`src/rtl/mux_rr_sched.sv`:
```
// rtl/mux_rr_sched.sv - ten-source round-robin word scheduler with per-source burst limit
module mux_rr_sched #(
    parameter int BURST = 1
) (
    input  logic       clk,
    input  logic       rst,
    input  logic [9:0] req,
    input  logic [7:0] block_a,
    input  logic [7:0] block_b,
    input  logic [7:0] block_c,
    input  logic [7:0] block_d,
    input  logic [7:0] block_e,
    input  logic [7:0] block_f,
    input  logic [7:0] block_g,
    input  logic [7:0] block_h,
    input  logic [7:0] block_i,
    input  logic [7:0] block_j,
    input  logic       out_ready,
    output logic       out_valid,
    output logic [7:0] block_out,
    output logic [3:0] sel,
    output logic [9:0] grant
);

    typedef enum logic {
        IDLE = 1'b0,
        HOLD = 1'b1
    } state_t;

    state_t     state_q, state_d;
    logic [7:0] data_q, data_d;
    logic [3:0] sel_q, sel_d;
    logic [3:0] ptr_q, ptr_d;
    logic [2:0] cnt_q, cnt_d;
    logic [9:0] grant_q, grant_d;

    logic [7:0] src [10];
    logic       found;
    logic [3:0] win;
    logic [3:0] win_next;
    logic [4:0] idx;
    logic       take_new;

    assign src[0] = block_a;
    assign src[1] = block_b;
    assign src[2] = block_c;
    assign src[3] = block_d;
    assign src[4] = block_e;
    assign src[5] = block_f;
    assign src[6] = block_g;
    assign src[7] = block_h;
    assign src[8] = block_i;
    assign src[9] = block_j;

    // Round-robin pick: first requester at or after ptr, wrapping 9 -> 0
    always_comb begin
        found = 1'b0;
        win   = 4'd0;
        idx   = 5'd0;
        for (int k = 0; k < 10; k++) begin
            idx = 5'(ptr_q) + 5'(k);
            if (idx >= 5'd10) begin
                idx = idx - 5'd10;
            end
            if (!found && req[idx[3:0]]) begin
                found = 1'b1;
                win   = idx[3:0];
            end
        end
        win_next = (win == 4'd9) ? 4'd0 : win + 4'd1;
    end

    // Next-state: burst continuation takes priority, otherwise re-arbitrate on completion
    always_comb begin
        state_d  = state_q;
        data_d   = data_q;
        sel_d    = sel_q;
        ptr_d    = ptr_q;
        cnt_d    = cnt_q;
        grant_d  = '0;
        take_new = 1'b0;
        case (state_q)
            IDLE: begin
                take_new = found;
            end
            HOLD: begin
                if (out_ready) begin
                    if ((int'(cnt_q) + 1 < BURST) && req[sel_q]) begin
                        data_d  = src[sel_q];
                        cnt_d   = cnt_q + 3'd1;
                        grant_d = 10'd1 << sel_q;
                    end else if (found) begin
                        take_new = 1'b1;
                    end else begin
                        state_d = IDLE;
                    end
                end
            end
            default: begin
                state_d = IDLE;
            end
        endcase
        if (take_new) begin
            state_d = HOLD;
            data_d  = src[win];
            sel_d   = win;
            ptr_d   = win_next;
            cnt_d   = 3'd0;
            grant_d = 10'd1 << win;
        end
    end

    // State and registered outputs; reset discards any held word
    always_ff @(posedge clk) begin
        if (rst) begin
            state_q <= IDLE;
            data_q  <= 8'h00;
            sel_q   <= 4'd0;
            ptr_q   <= 4'd0;
            cnt_q   <= 3'd0;
            grant_q <= '0;
        end else begin
            state_q <= state_d;
            data_q  <= data_d;
            sel_q   <= sel_d;
            ptr_q   <= ptr_d;
            cnt_q   <= cnt_d;
            grant_q <= grant_d;
        end
    end

    assign out_valid = (state_q == HOLD);
    assign block_out = data_q;
    assign sel       = sel_q;
    assign grant     = grant_q;

endmodule
```
`config.mk`:
```
export PLATFORM = asap7
export DESIGN_NAME = mux_rr_sched
export DESIGN_NICKNAME = d
export VERILOG_FILES = /design/src/rtl/mux_rr_sched.sv
export SDC_FILE = /design/constraint.sdc
export NUM_CORES = 1
export LEC_CHECK = 0
export BUFFER_PORTS_ARGS = -buffer_cell BUFx4_ASAP7_75t_R
export CAP_MARGIN = 15
export CELL_PAD_IN_SITES_DETAIL_PLACEMENT = 1
export CELL_PAD_IN_SITES_GLOBAL_PLACEMENT = 2
export CORE_MARGIN = 1
export CORE_UTILIZATION = 34
export CORNER = BC
export CTS_BUF_LIST = BUFx16f_ASAP7_75t_R
export DETAILED_ROUTE_END_ITERATION = 8
export PLACE_DENSITY = 0.91
export SLEW_MARGIN = 20
export SYNTH_ARGS = -nofsm -noshare
export SYNTH_HDL_FRONTEND = slang
export SYNTH_SLANG_ARGS = --single-unit
```
`constraint.sdc`:
```
# times in ps, capacitances in fF
create_clock -name clk -period 480 [get_ports clk]
set_input_delay 24 -clock clk [delete_from_list [all_inputs] [get_ports clk]]
set_output_delay 24 -clock clk [all_outputs]
set_load 5 [all_outputs]
```
==> results.py, run 1 <==
metrics = {
    "detailed_routing": {
        "avgRoutedWirePerCell_um": 2.81,
        "m2_length_um": 794,
        "m4WireLength_um": 193,
        "wl_m3_mm": 1.06,
        "ant_nets": 0,
        "finalWirelength_mm": 2.17,
        "via_count": 6476,
        "drc": 0,
        "initialDrtViolationCount": 213,
        "vias_per_cell": 8.39,
        "first_pass_iters": 4,
    },
    "layout": {
        "final-seq-area_um2": 7.89,
        "drive_above_1_share_pct": 43.5,
        "n_fill_cell": 1221,
        "multi_input_area_um2": 50.2,
        "utilization_pct": 42.0,
        "nets": 766,
        "syn_to_final_growth_pct": 20.4,
        "finalInstanceArea_um2": 77.9,
        "diodes": 0,
    },
    "cts": {
        "clockBufferDepth": 2,
        "cts_tree": "done",
        "insertion_delay_ps": 31,
        "clock-sinks": 27,
        "clock-root-buffer": "BUFx16f",
        "cts_buffers": 3,
        "cts_hold_buf": 0,
        "cts.htree.levels": 1,
        "path_clk_slew_ps": 13,
    },
    "placed_design": {
        "place.gp.congestion": 0.625,
        "dpl.hpwl_mm": 1.75,
        "port_buffers": 115,
        "postPlaceCellArea_um2": 76.8,
    },
    "sta": {
        "worst_hold_slack_ps": 11.3,
        "slew_viol_final": 0,
        "period_share_pct": 96.5,
        "slew-limit-headroom_pct": 64.5,
        "fmax_mhz": 2160,
        "grt_setup_unrepaired": "no",
        "setup-tns-final_ps": 0,
        "final.min_clock_period_ps": 463,
        "finalHoldViolCount": 0,
        "tightest_slew_ps": 114,
        "skew_ps": 2.97,
        "setup_viol": 0,
    },
    "die": {
        "ios": 116,
        "num_rows": 50,
        "fp.dieW_um": 15.8,
        "start_util_pct": 34.9,
        "core_area_um2": 185,
        "dieArea_um2": 249,
        "die_h_um": 15.8,
    },
    "synthesis": {
        "yosysSeqAreaShare_pct": 12.2,
        "syn-instance-count": 582,
        "netlist_area_um2": 64.7,
        "synth_nets": 675,
        "synthFlopType": "DFFHQNx1",
        "synth.largest_area_cell": "DFFHQNx1",
        "synth_top_area_share_pct": 12.2,
        "syn_area_per_cell_um2": 0.111,
        "yosysUniqueCellTypes": 43,
        "async_flop_share_pct": 0,
        "synthTopCellsByArea": "DFFHQNx1, OA21x2, AO21x1",
        "yosys_register_bits": 27,
        "yosys_warnings": 1,
        "synthTopCellsByCount": "INVx1, AO21x1, NAND2x1",
        "yosys.cell_count.top_type": "INVx1",
    },
    "global_route": {
        "first_global_vias": 6026,
        "grt_first_pass_wirelength_mm": 3.23,
        "grt_start_max_net_pins": 36,
        "grt_overflow": 0,
        "track_usage_pct": 10.2,
    },
    "critical_path": {
        "worstPathRequired_ps": 506,
        "crit_type": "flop to flop",
        "cp-end-kind": "flop",
        "worst-path-max-fanout": 24,
        "critPathLaunchType": "flop",
        "arrival_ps": 489,
    },
    "hold_path": {
        "hold_class": "input port to flop",
    },
    "outcome": {
        "status": "complete, no violations",
    },
    "flow_run": {
        "maxCapViolCount": 0,
    },
}
through the flow:
step	cells	setup slack (ps)
after floorplan	582	86.9
after global placement	768	25.9
after detailed placement	768	20.5
after CTS	772	19.1
after global routing	772	5.20
final	772	17.0
placed cells by master, fill, tap and decap left out, types with 13 or more instances in the layout:
cell type / instances
AO21x1: 44
NAND2x1: 44
AND3x1: 39
AND2x2: 40
BUFx3: 16
AO221x1: 21
OR3x1: 27
INVx1: 52
OA21x2: 41
DFFHQNx1: 26
AO32x1: 13
OA211x2: 27
NOR2x1: 25
OR4x1: 19
BUFx4: 115
path summary, 6_finish.rpt:
| kind | from | to | slack, ps | depth (start not counted) |
|---|---|---|---|---|
| max reg2reg | ptr_q[3]$_SDFFE_PP0P_ | block_out[4]$_SDFFE_PP0P_ | 17 | 13 |
| min | rst | ptr_q[0]$_SDFFE_PP0P_ | 11 | 2 |
| min reg2reg | sel[1]$_SDFFE_PP0P_ | sel[1]$_SDFFE_PP0P_ | 46 | 2 |
| max | ptr_q[3]$_SDFFE_PP0P_ | block_out[4]$_SDFFE_PP0P_ | 17 | 13 |
what timing repair did:
action	CTS	global route
endpoints found under the setup margin	0	1
resized for setup	0	1
setup buffers	0	0
metal layers:
layer / vias up / GRT usage, % / part of all wire [%]
M3: 491 / 20.8 / 49
M1: 2360 / - / -
M7: - / 0 / 0
M2: 3516 / 23.1 / 37
M5: 0 / 3.78 / 5.7
M6: 0 / 0 / 0
M4: 109 / 1.69 / 8.9
critical path, stage by stage, from the launching register on:
cell      delay (ps)
DFFHQNx1          66
INVx2             45
OA21x2            36
OR4x1             32
NAND3x1           26
AO21x1            23
OR3x1             36
NOR2x1            22
OAI21x1           25
NAND2x1           38
BUFx3             30
OR4x1             28
OA211x2           29
AO31x2            15
state kept, by name, indices dropped and copies added (netlist names):
name	count
ptr_q	4
out_valid	1
block_out	8
sel	4
grant	10
cell families after synthesis:
kind of cell	count (synthesis)	share of synthesized area, %
AOI/OAI and AO/OA	222	43.3
xor gates and xnor gates	6	1.49
adders and majority gates	2	0.406
buffers and inverters	101	10.2
DFF	27	12.2
and+or+nand+nor	224	32.4
layout make-up:
cell class | count | share of cell area [%]
well taps | 100 | 3.75
inverters | 54 | 3.07
flip-flops and latches | 27 | 10.1
clock inverters | 1 | 0.0749
multi-input cells | 454 | 64.5
repair buffers | 133 | 17.2
clock buffers | 3 | 1.24
Power of run 1 is left out: the tool's default activity adds up to more than one toggle a clock period on the data nets, which glitch-free logic cannot reach.
==> run 2: changes to the inputs <==
PLACE_DENSITY = 0.83   (was 0.91)
SETUP_SLACK_MARGIN = 50.0   (was not set)
==> results.py, run 2 (same netlist as run 1, synthesis figures left out) <==
metrics = {
    "critical_path": {
        "r2r-end": "block_out[1]$_SDFFE_PP0P_",
        "rr_worst_depth": 13,
        "worstPathRequired_ps": 508,
        "regToRegSetupSlack_ps": 58,
        "cp-end-kind": "flop",
        "arrival_ps": 450,
        "worst-path-max-fanout": 25,
        "crit_type": "flop to flop",
        "critPathLaunchType": "flop",
        "crit-reg2reg-launch": "ptr_q[0]$_SDFFE_PP0P_",
    },
    "cts": {
        "cts_hold_buf": 0,
        "clockBufferDepth": 2,
        "clock-sinks": 27,
        "cts.htree.levels": 1,
        "clock-root-buffer": "BUFx16f",
        "insertion_delay_ps": 30,
        "cts_tree": "done",
        "path_clk_slew_ps": 11,
        "cts_buffers": 3,
    },
    "die": {
        "die_h_um": 15.8,
        "fp.dieW_um": 15.8,
        "start_util_pct": 34.9,
        "core_area_um2": 185,
        "ios": 116,
        "dieArea_um2": 249,
        "num_rows": 50,
    },
    "sta": {
        "finalHoldViolCount": 0,
        "slew_viol_final": 0,
        "skew_ps": 1.82,
        "setup_viol": 0,
        "fmax_mhz": 2370,
        "slew-limit-headroom_pct": 64.4,
        "setup-tns-final_ps": 0,
        "period_share_pct": 88.0,
        "tightest_slew_ps": 114,
        "final.min_clock_period_ps": 422,
        "grt_setup_unrepaired": "no",
    },
    "detailed_routing": {
        "first_pass_iters": 4,
        "finalWirelength_mm": 2.19,
        "drc": 0,
        "via_count": 6557,
        "initialDrtViolationCount": 243,
        "avgRoutedWirePerCell_um": 2.78,
        "ant_nets": 0,
        "vias_per_cell": 8.34,
    },
    "placed_design": {
        "port_buffers": 115,
        "place.gp.congestion": 0.602,
        "dpl.hpwl_mm": 1.72,
    },
    "layout": {
        "largest_reg_flops": 10,
        "diodes": 0,
        "syn_to_final_growth_pct": 24.3,
        "nets": 780,
        "drive_above_1_share_pct": 46.6,
        "final_common_cell": "BUFx4",
        "layout_common_cells": "BUFx4, INVx1, AO21x1",
    },
    "global_route": {
        "use_m2_pct": 24.1,
        "grt_overflow": 0,
        "top_usage_layer": "M2",
        "track_usage_pct": 10.1,
        "use_m4_pct": 0.986,
        "m3_usage_pct": 21.1,
        "first_global_vias": 6010,
        "grt_first_pass_wirelength_mm": 3.22,
        "grt_start_max_net_pins": 51,
    },
    "flow_run": {
        "maxCapViolCount": 0,
    },
    "hold_path": {
        "holdPathStages": 2,
        "hold_start": "rst",
        "hold_end": "ptr_q[0]$_SDFFE_PP0P_",
        "hold_class": "input port to flop",
    },
    "outcome": {
        "status": "complete, no violations",
    },
}
[run 2: cell types whose count changed in the layout (fill, tap and decap cells not counted), sizes merged]
cell  delta
BUF     +15
INV      -1
[run 2: how the worst max path moves through the flow]
stage	startpoint	end	cells past startpoint
CTS	ptr_q[3]$_SDFFE_PP0P_	block_out[1]$_SDFFE_PP0P_	13
detailed placement	ptr_q[1]$_SDFFE_PP0P_	block_out[4]$_SDFFE_PP0P_	14
finish	ptr_q[0]$_SDFFE_PP0P_	block_out[1]$_SDFFE_PP0P_	13
global route	ptr_q[0]$_SDFFE_PP0P_	block_out[1]$_SDFFE_PP0P_	13
global placement	ptr_q[1]$_SDFFE_PP0P_	block_out[4]$_SDFFE_PP0P_	14
floorplan	ptr_q[3]$_SDFFE_PP0P_	block_out[1]$_SDFFE_PP0P_	15
[run 2: layout make-up]
cell class              instances  area (um2)
inverters                      54        2.41
fillers                      1223         105
flip-flops and latches         27        7.89
repair buffers                147        15.0
multi-input cells             454        50.9
clock buffers                   4        1.28
well taps                     100        2.92
[run 2: worst max-delay path, stage by stage (launching register included)]
cell and delay (ps):
DFFHQNx1 50, BUFx12 30, AND2x4 24, AOI21x1 15, AO222x2 24, AOI221x1 12, OA211x2 35, OR5x1 40
OR3x1 29, AO32x2 39, OA211x2 40, AND2x2 19, OA31x2 17, AO33x2 31
[run 2: per-layer routing]
layer	wire length [um]	vias to the layer above	share of wire, %
M5	73	0	3.3
M3	1080	490	49
M2	829	3598	38
M7	0	-	0
M4	208	81	9.5
M6	0	0	0
M1	-	2388	-
[run 2: per-stage QoR]
stage | instances | hold WS (ps) | util, % | cell area [um2] | setup slack [ps]
2_1_floorplan | 582 | 33.7 | - | 64.7 | 86.9
3_3_place_gp | 771 | 45.4 | 41.6 | 77.1 | 22.1
3_5_place_dp | 771 | 44.5 | 41.6 | 77.1 | 22.2
4_1_cts | 777 | 12.8 | 42.6 | 78.8 | 54.1
5_1_grt | 786 | 13.7 | 43.4 | 80.4 | 50.2
6_report | 786 | 12.8 | 43.4 | 80.4 | 57.7
[run 2: timing repair]
item | CTS | global route
hold endpoints to repair | 0 | 0
pin swaps | 2 | 6
endpoints found under the setup margin | 11 | 11
setup buffers | 2 | 8
cloned | 0 | 1
gates resized for setup | 7 | 20
Power of run 2 is left out for the same reason.
==> run 3: changes to the inputs <==
RECOVER_POWER = 100   (was not set)
==> results.py, run 3 (same netlist as run 1, synthesis figures left out) <==
metrics = {
    "critical_path": {
        "crit-reg2reg-launch": "ptr_q[0]$_SDFFE_PP0P_",
        "regToRegSetupSlack_ps": 43,
        "cp-end-kind": "flop",
        "r2r-end": "block_out[4]$_SDFFE_PP0P_",
        "critPathLaunchType": "flop",
        "arrival_ps": 463,
        "rr_worst_depth": 13,
        "crit_type": "flop to flop",
        "worst-path-max-fanout": 25,
        "worstPathRequired_ps": 505,
    },
    "detailed_routing": {
        "wl_m3_mm": 1.09,
        "drc": 0,
        "vias_per_cell": 8.39,
        "finalWirelength_mm": 2.19,
        "ant_nets": 0,
        "m2_length_um": 809,
        "m4WireLength_um": 221,
        "initialDrtViolationCount": 236,
        "first_pass_iters": 4,
        "top_layer_used": "M5",
        "avgRoutedWirePerCell_um": 2.79,
        "via_count": 6597,
    },
    "die": {
        "start_util_pct": 34.9,
        "ios": 116,
        "dieArea_um2": 249,
        "die_h_um": 15.8,
        "fp.dieW_um": 15.8,
        "core_area_um2": 185,
        "num_rows": 50,
    },
    "cts": {
        "clockBufferDepth": 2,
        "clock-sinks": 27,
        "path_clk_slew_ps": 10,
        "cts_tree": "done",
        "insertion_delay_ps": 30,
        "cts.htree.levels": 1,
        "clock-root-buffer": "BUFx16f",
        "cts_buffers": 3,
    },
    "layout": {
        "final_common_cell": "BUFx4",
        "nets": 780,
        "diodes": 0,
        "drive_above_1_share_pct": 46.4,
        "layout_common_cells": "BUFx4, INVx1, AO21x1",
        "syn_to_final_growth_pct": 23.7,
        "largest_reg_flops": 10,
        "utilization_pct": 43.2,
    },
    "hold_path": {
        "hold_start": "rst",
        "hold_end": "ptr_q[0]$_SDFFE_PP0P_",
        "holdPathStages": 2,
        "hold_class": "input port to flop",
    },
    "placed_design": {
        "place_ws_ps": 22.2,
        "port_buffers": 115,
        "dpl.hpwl_mm": 1.72,
        "place.gp.congestion": 0.602,
    },
    "flow_run": {
        "maxCapViolCount": 0,
    },
    "sta": {
        "fmax_mhz": 2290,
        "worst_hold_slack_ps": 13.9,
        "setup_viol": 0,
        "slew-limit-headroom_pct": 65.1,
        "skew_ps": 1.36,
        "finalHoldViolCount": 0,
        "tightest_slew_ps": 112,
        "grt_setup_unrepaired": "no",
        "setup_ws_ps": 42.9,
        "setup-tns-final_ps": 0,
        "slew_viol_final": 0,
        "period_share_pct": 91.1,
        "final.min_clock_period_ps": 437,
    },
    "global_route": {
        "grt_first_pass_wirelength_mm": 3.22,
        "first_global_vias": 6010,
        "track_usage_pct": 10.1,
        "grt_overflow": 0,
        "grt_start_max_net_pins": 51,
    },
    "outcome": {
        "status": "complete, no violations",
    },
}
-- run 3: cell types whose count changed in the layout (fill, tap and decap cells not counted), moves of 2 or more --
cell	previous run	this run
AND2x2	37	39
AND2x4	5	3
BUFx2	0	7
BUFx3	23	17
-- run 3: per-layer routing --
| metal | GRT usage (%) | up-vias |
|---|---|---|
| M7 | 0 | - |
| M4 | 0.986 | 91 |
| M6 | 0 | 0 |
| M1 | - | 2388 |
| M5 | 2.33 | 0 |
| M2 | 24.1 | 3567 |
| M3 | 21.1 | 551 |
-- run 3: area by class of cell --
cell class | count | area (um2)
clock buffers | 4 | 1.28
fillers | 1227 | 105
inverters | 54 | 2.41
multi-input cells | 454 | 50.7
flip-flops and latches | 27 | 7.89
well taps | 100 | 2.92
repair buffers | 147 | 14.9
-- run 3: critical path, cell delays in order, from the launching register on --
cell      delay (ps)
DFFHQNx1          51
BUFx12            30
AND2x2            28
AOI21x1           17
AO222x2           24
AOI221x1          12
OA211x2           35
OR5x1             40
OR3x1             29
AO32x2            37
AND2x2            38
OR4x1             32
OA211x2           29
AO31x2            15
-- run 3: repair_timing --
item	4_1_cts	5_1_grt
gates resized for setup	7	20
hold buffers	0	0
setup buffers	2	8
pin swaps	2	6
gates cloned	0	1
setup endpoints to repair	11	11
-- run 3: worst max-delay path by stage --
stage / startpoint / end / slack [ps] / cells past startpoint
3_5_place_dp: ptr_q[1]$_SDFFE_PP0P_ / block_out[4]$_SDFFE_PP0P_ / 22 / 14
2_1_floorplan: ptr_q[3]$_SDFFE_PP0P_ / block_out[1]$_SDFFE_PP0P_ / 87 / 15
3_3_place_gp: ptr_q[1]$_SDFFE_PP0P_ / block_out[4]$_SDFFE_PP0P_ / 22 / 14
6_report: ptr_q[0]$_SDFFE_PP0P_ / block_out[4]$_SDFFE_PP0P_ / 43 / 13
4_1_cts: ptr_q[3]$_SDFFE_PP0P_ / block_out[1]$_SDFFE_PP0P_ / 54 / 13
5_1_grt: ptr_q[0]$_SDFFE_PP0P_ / ptr_q[2]$_SDFFE_PP0P_ / 35 / 15
-- run 3: metrics by stage --
| step | std cells | instance area, um2 |
|---|---|---|
| finish | 786 | 80.0 |
| global route | 786 | 80.0 |
| CTS | 777 | 78.8 |
| detailed placement | 771 | 77.1 |
| global placement | 771 | 77.1 |
| floorplan | 582 | 64.7 |
Power of run 3 is left out for the same reason.
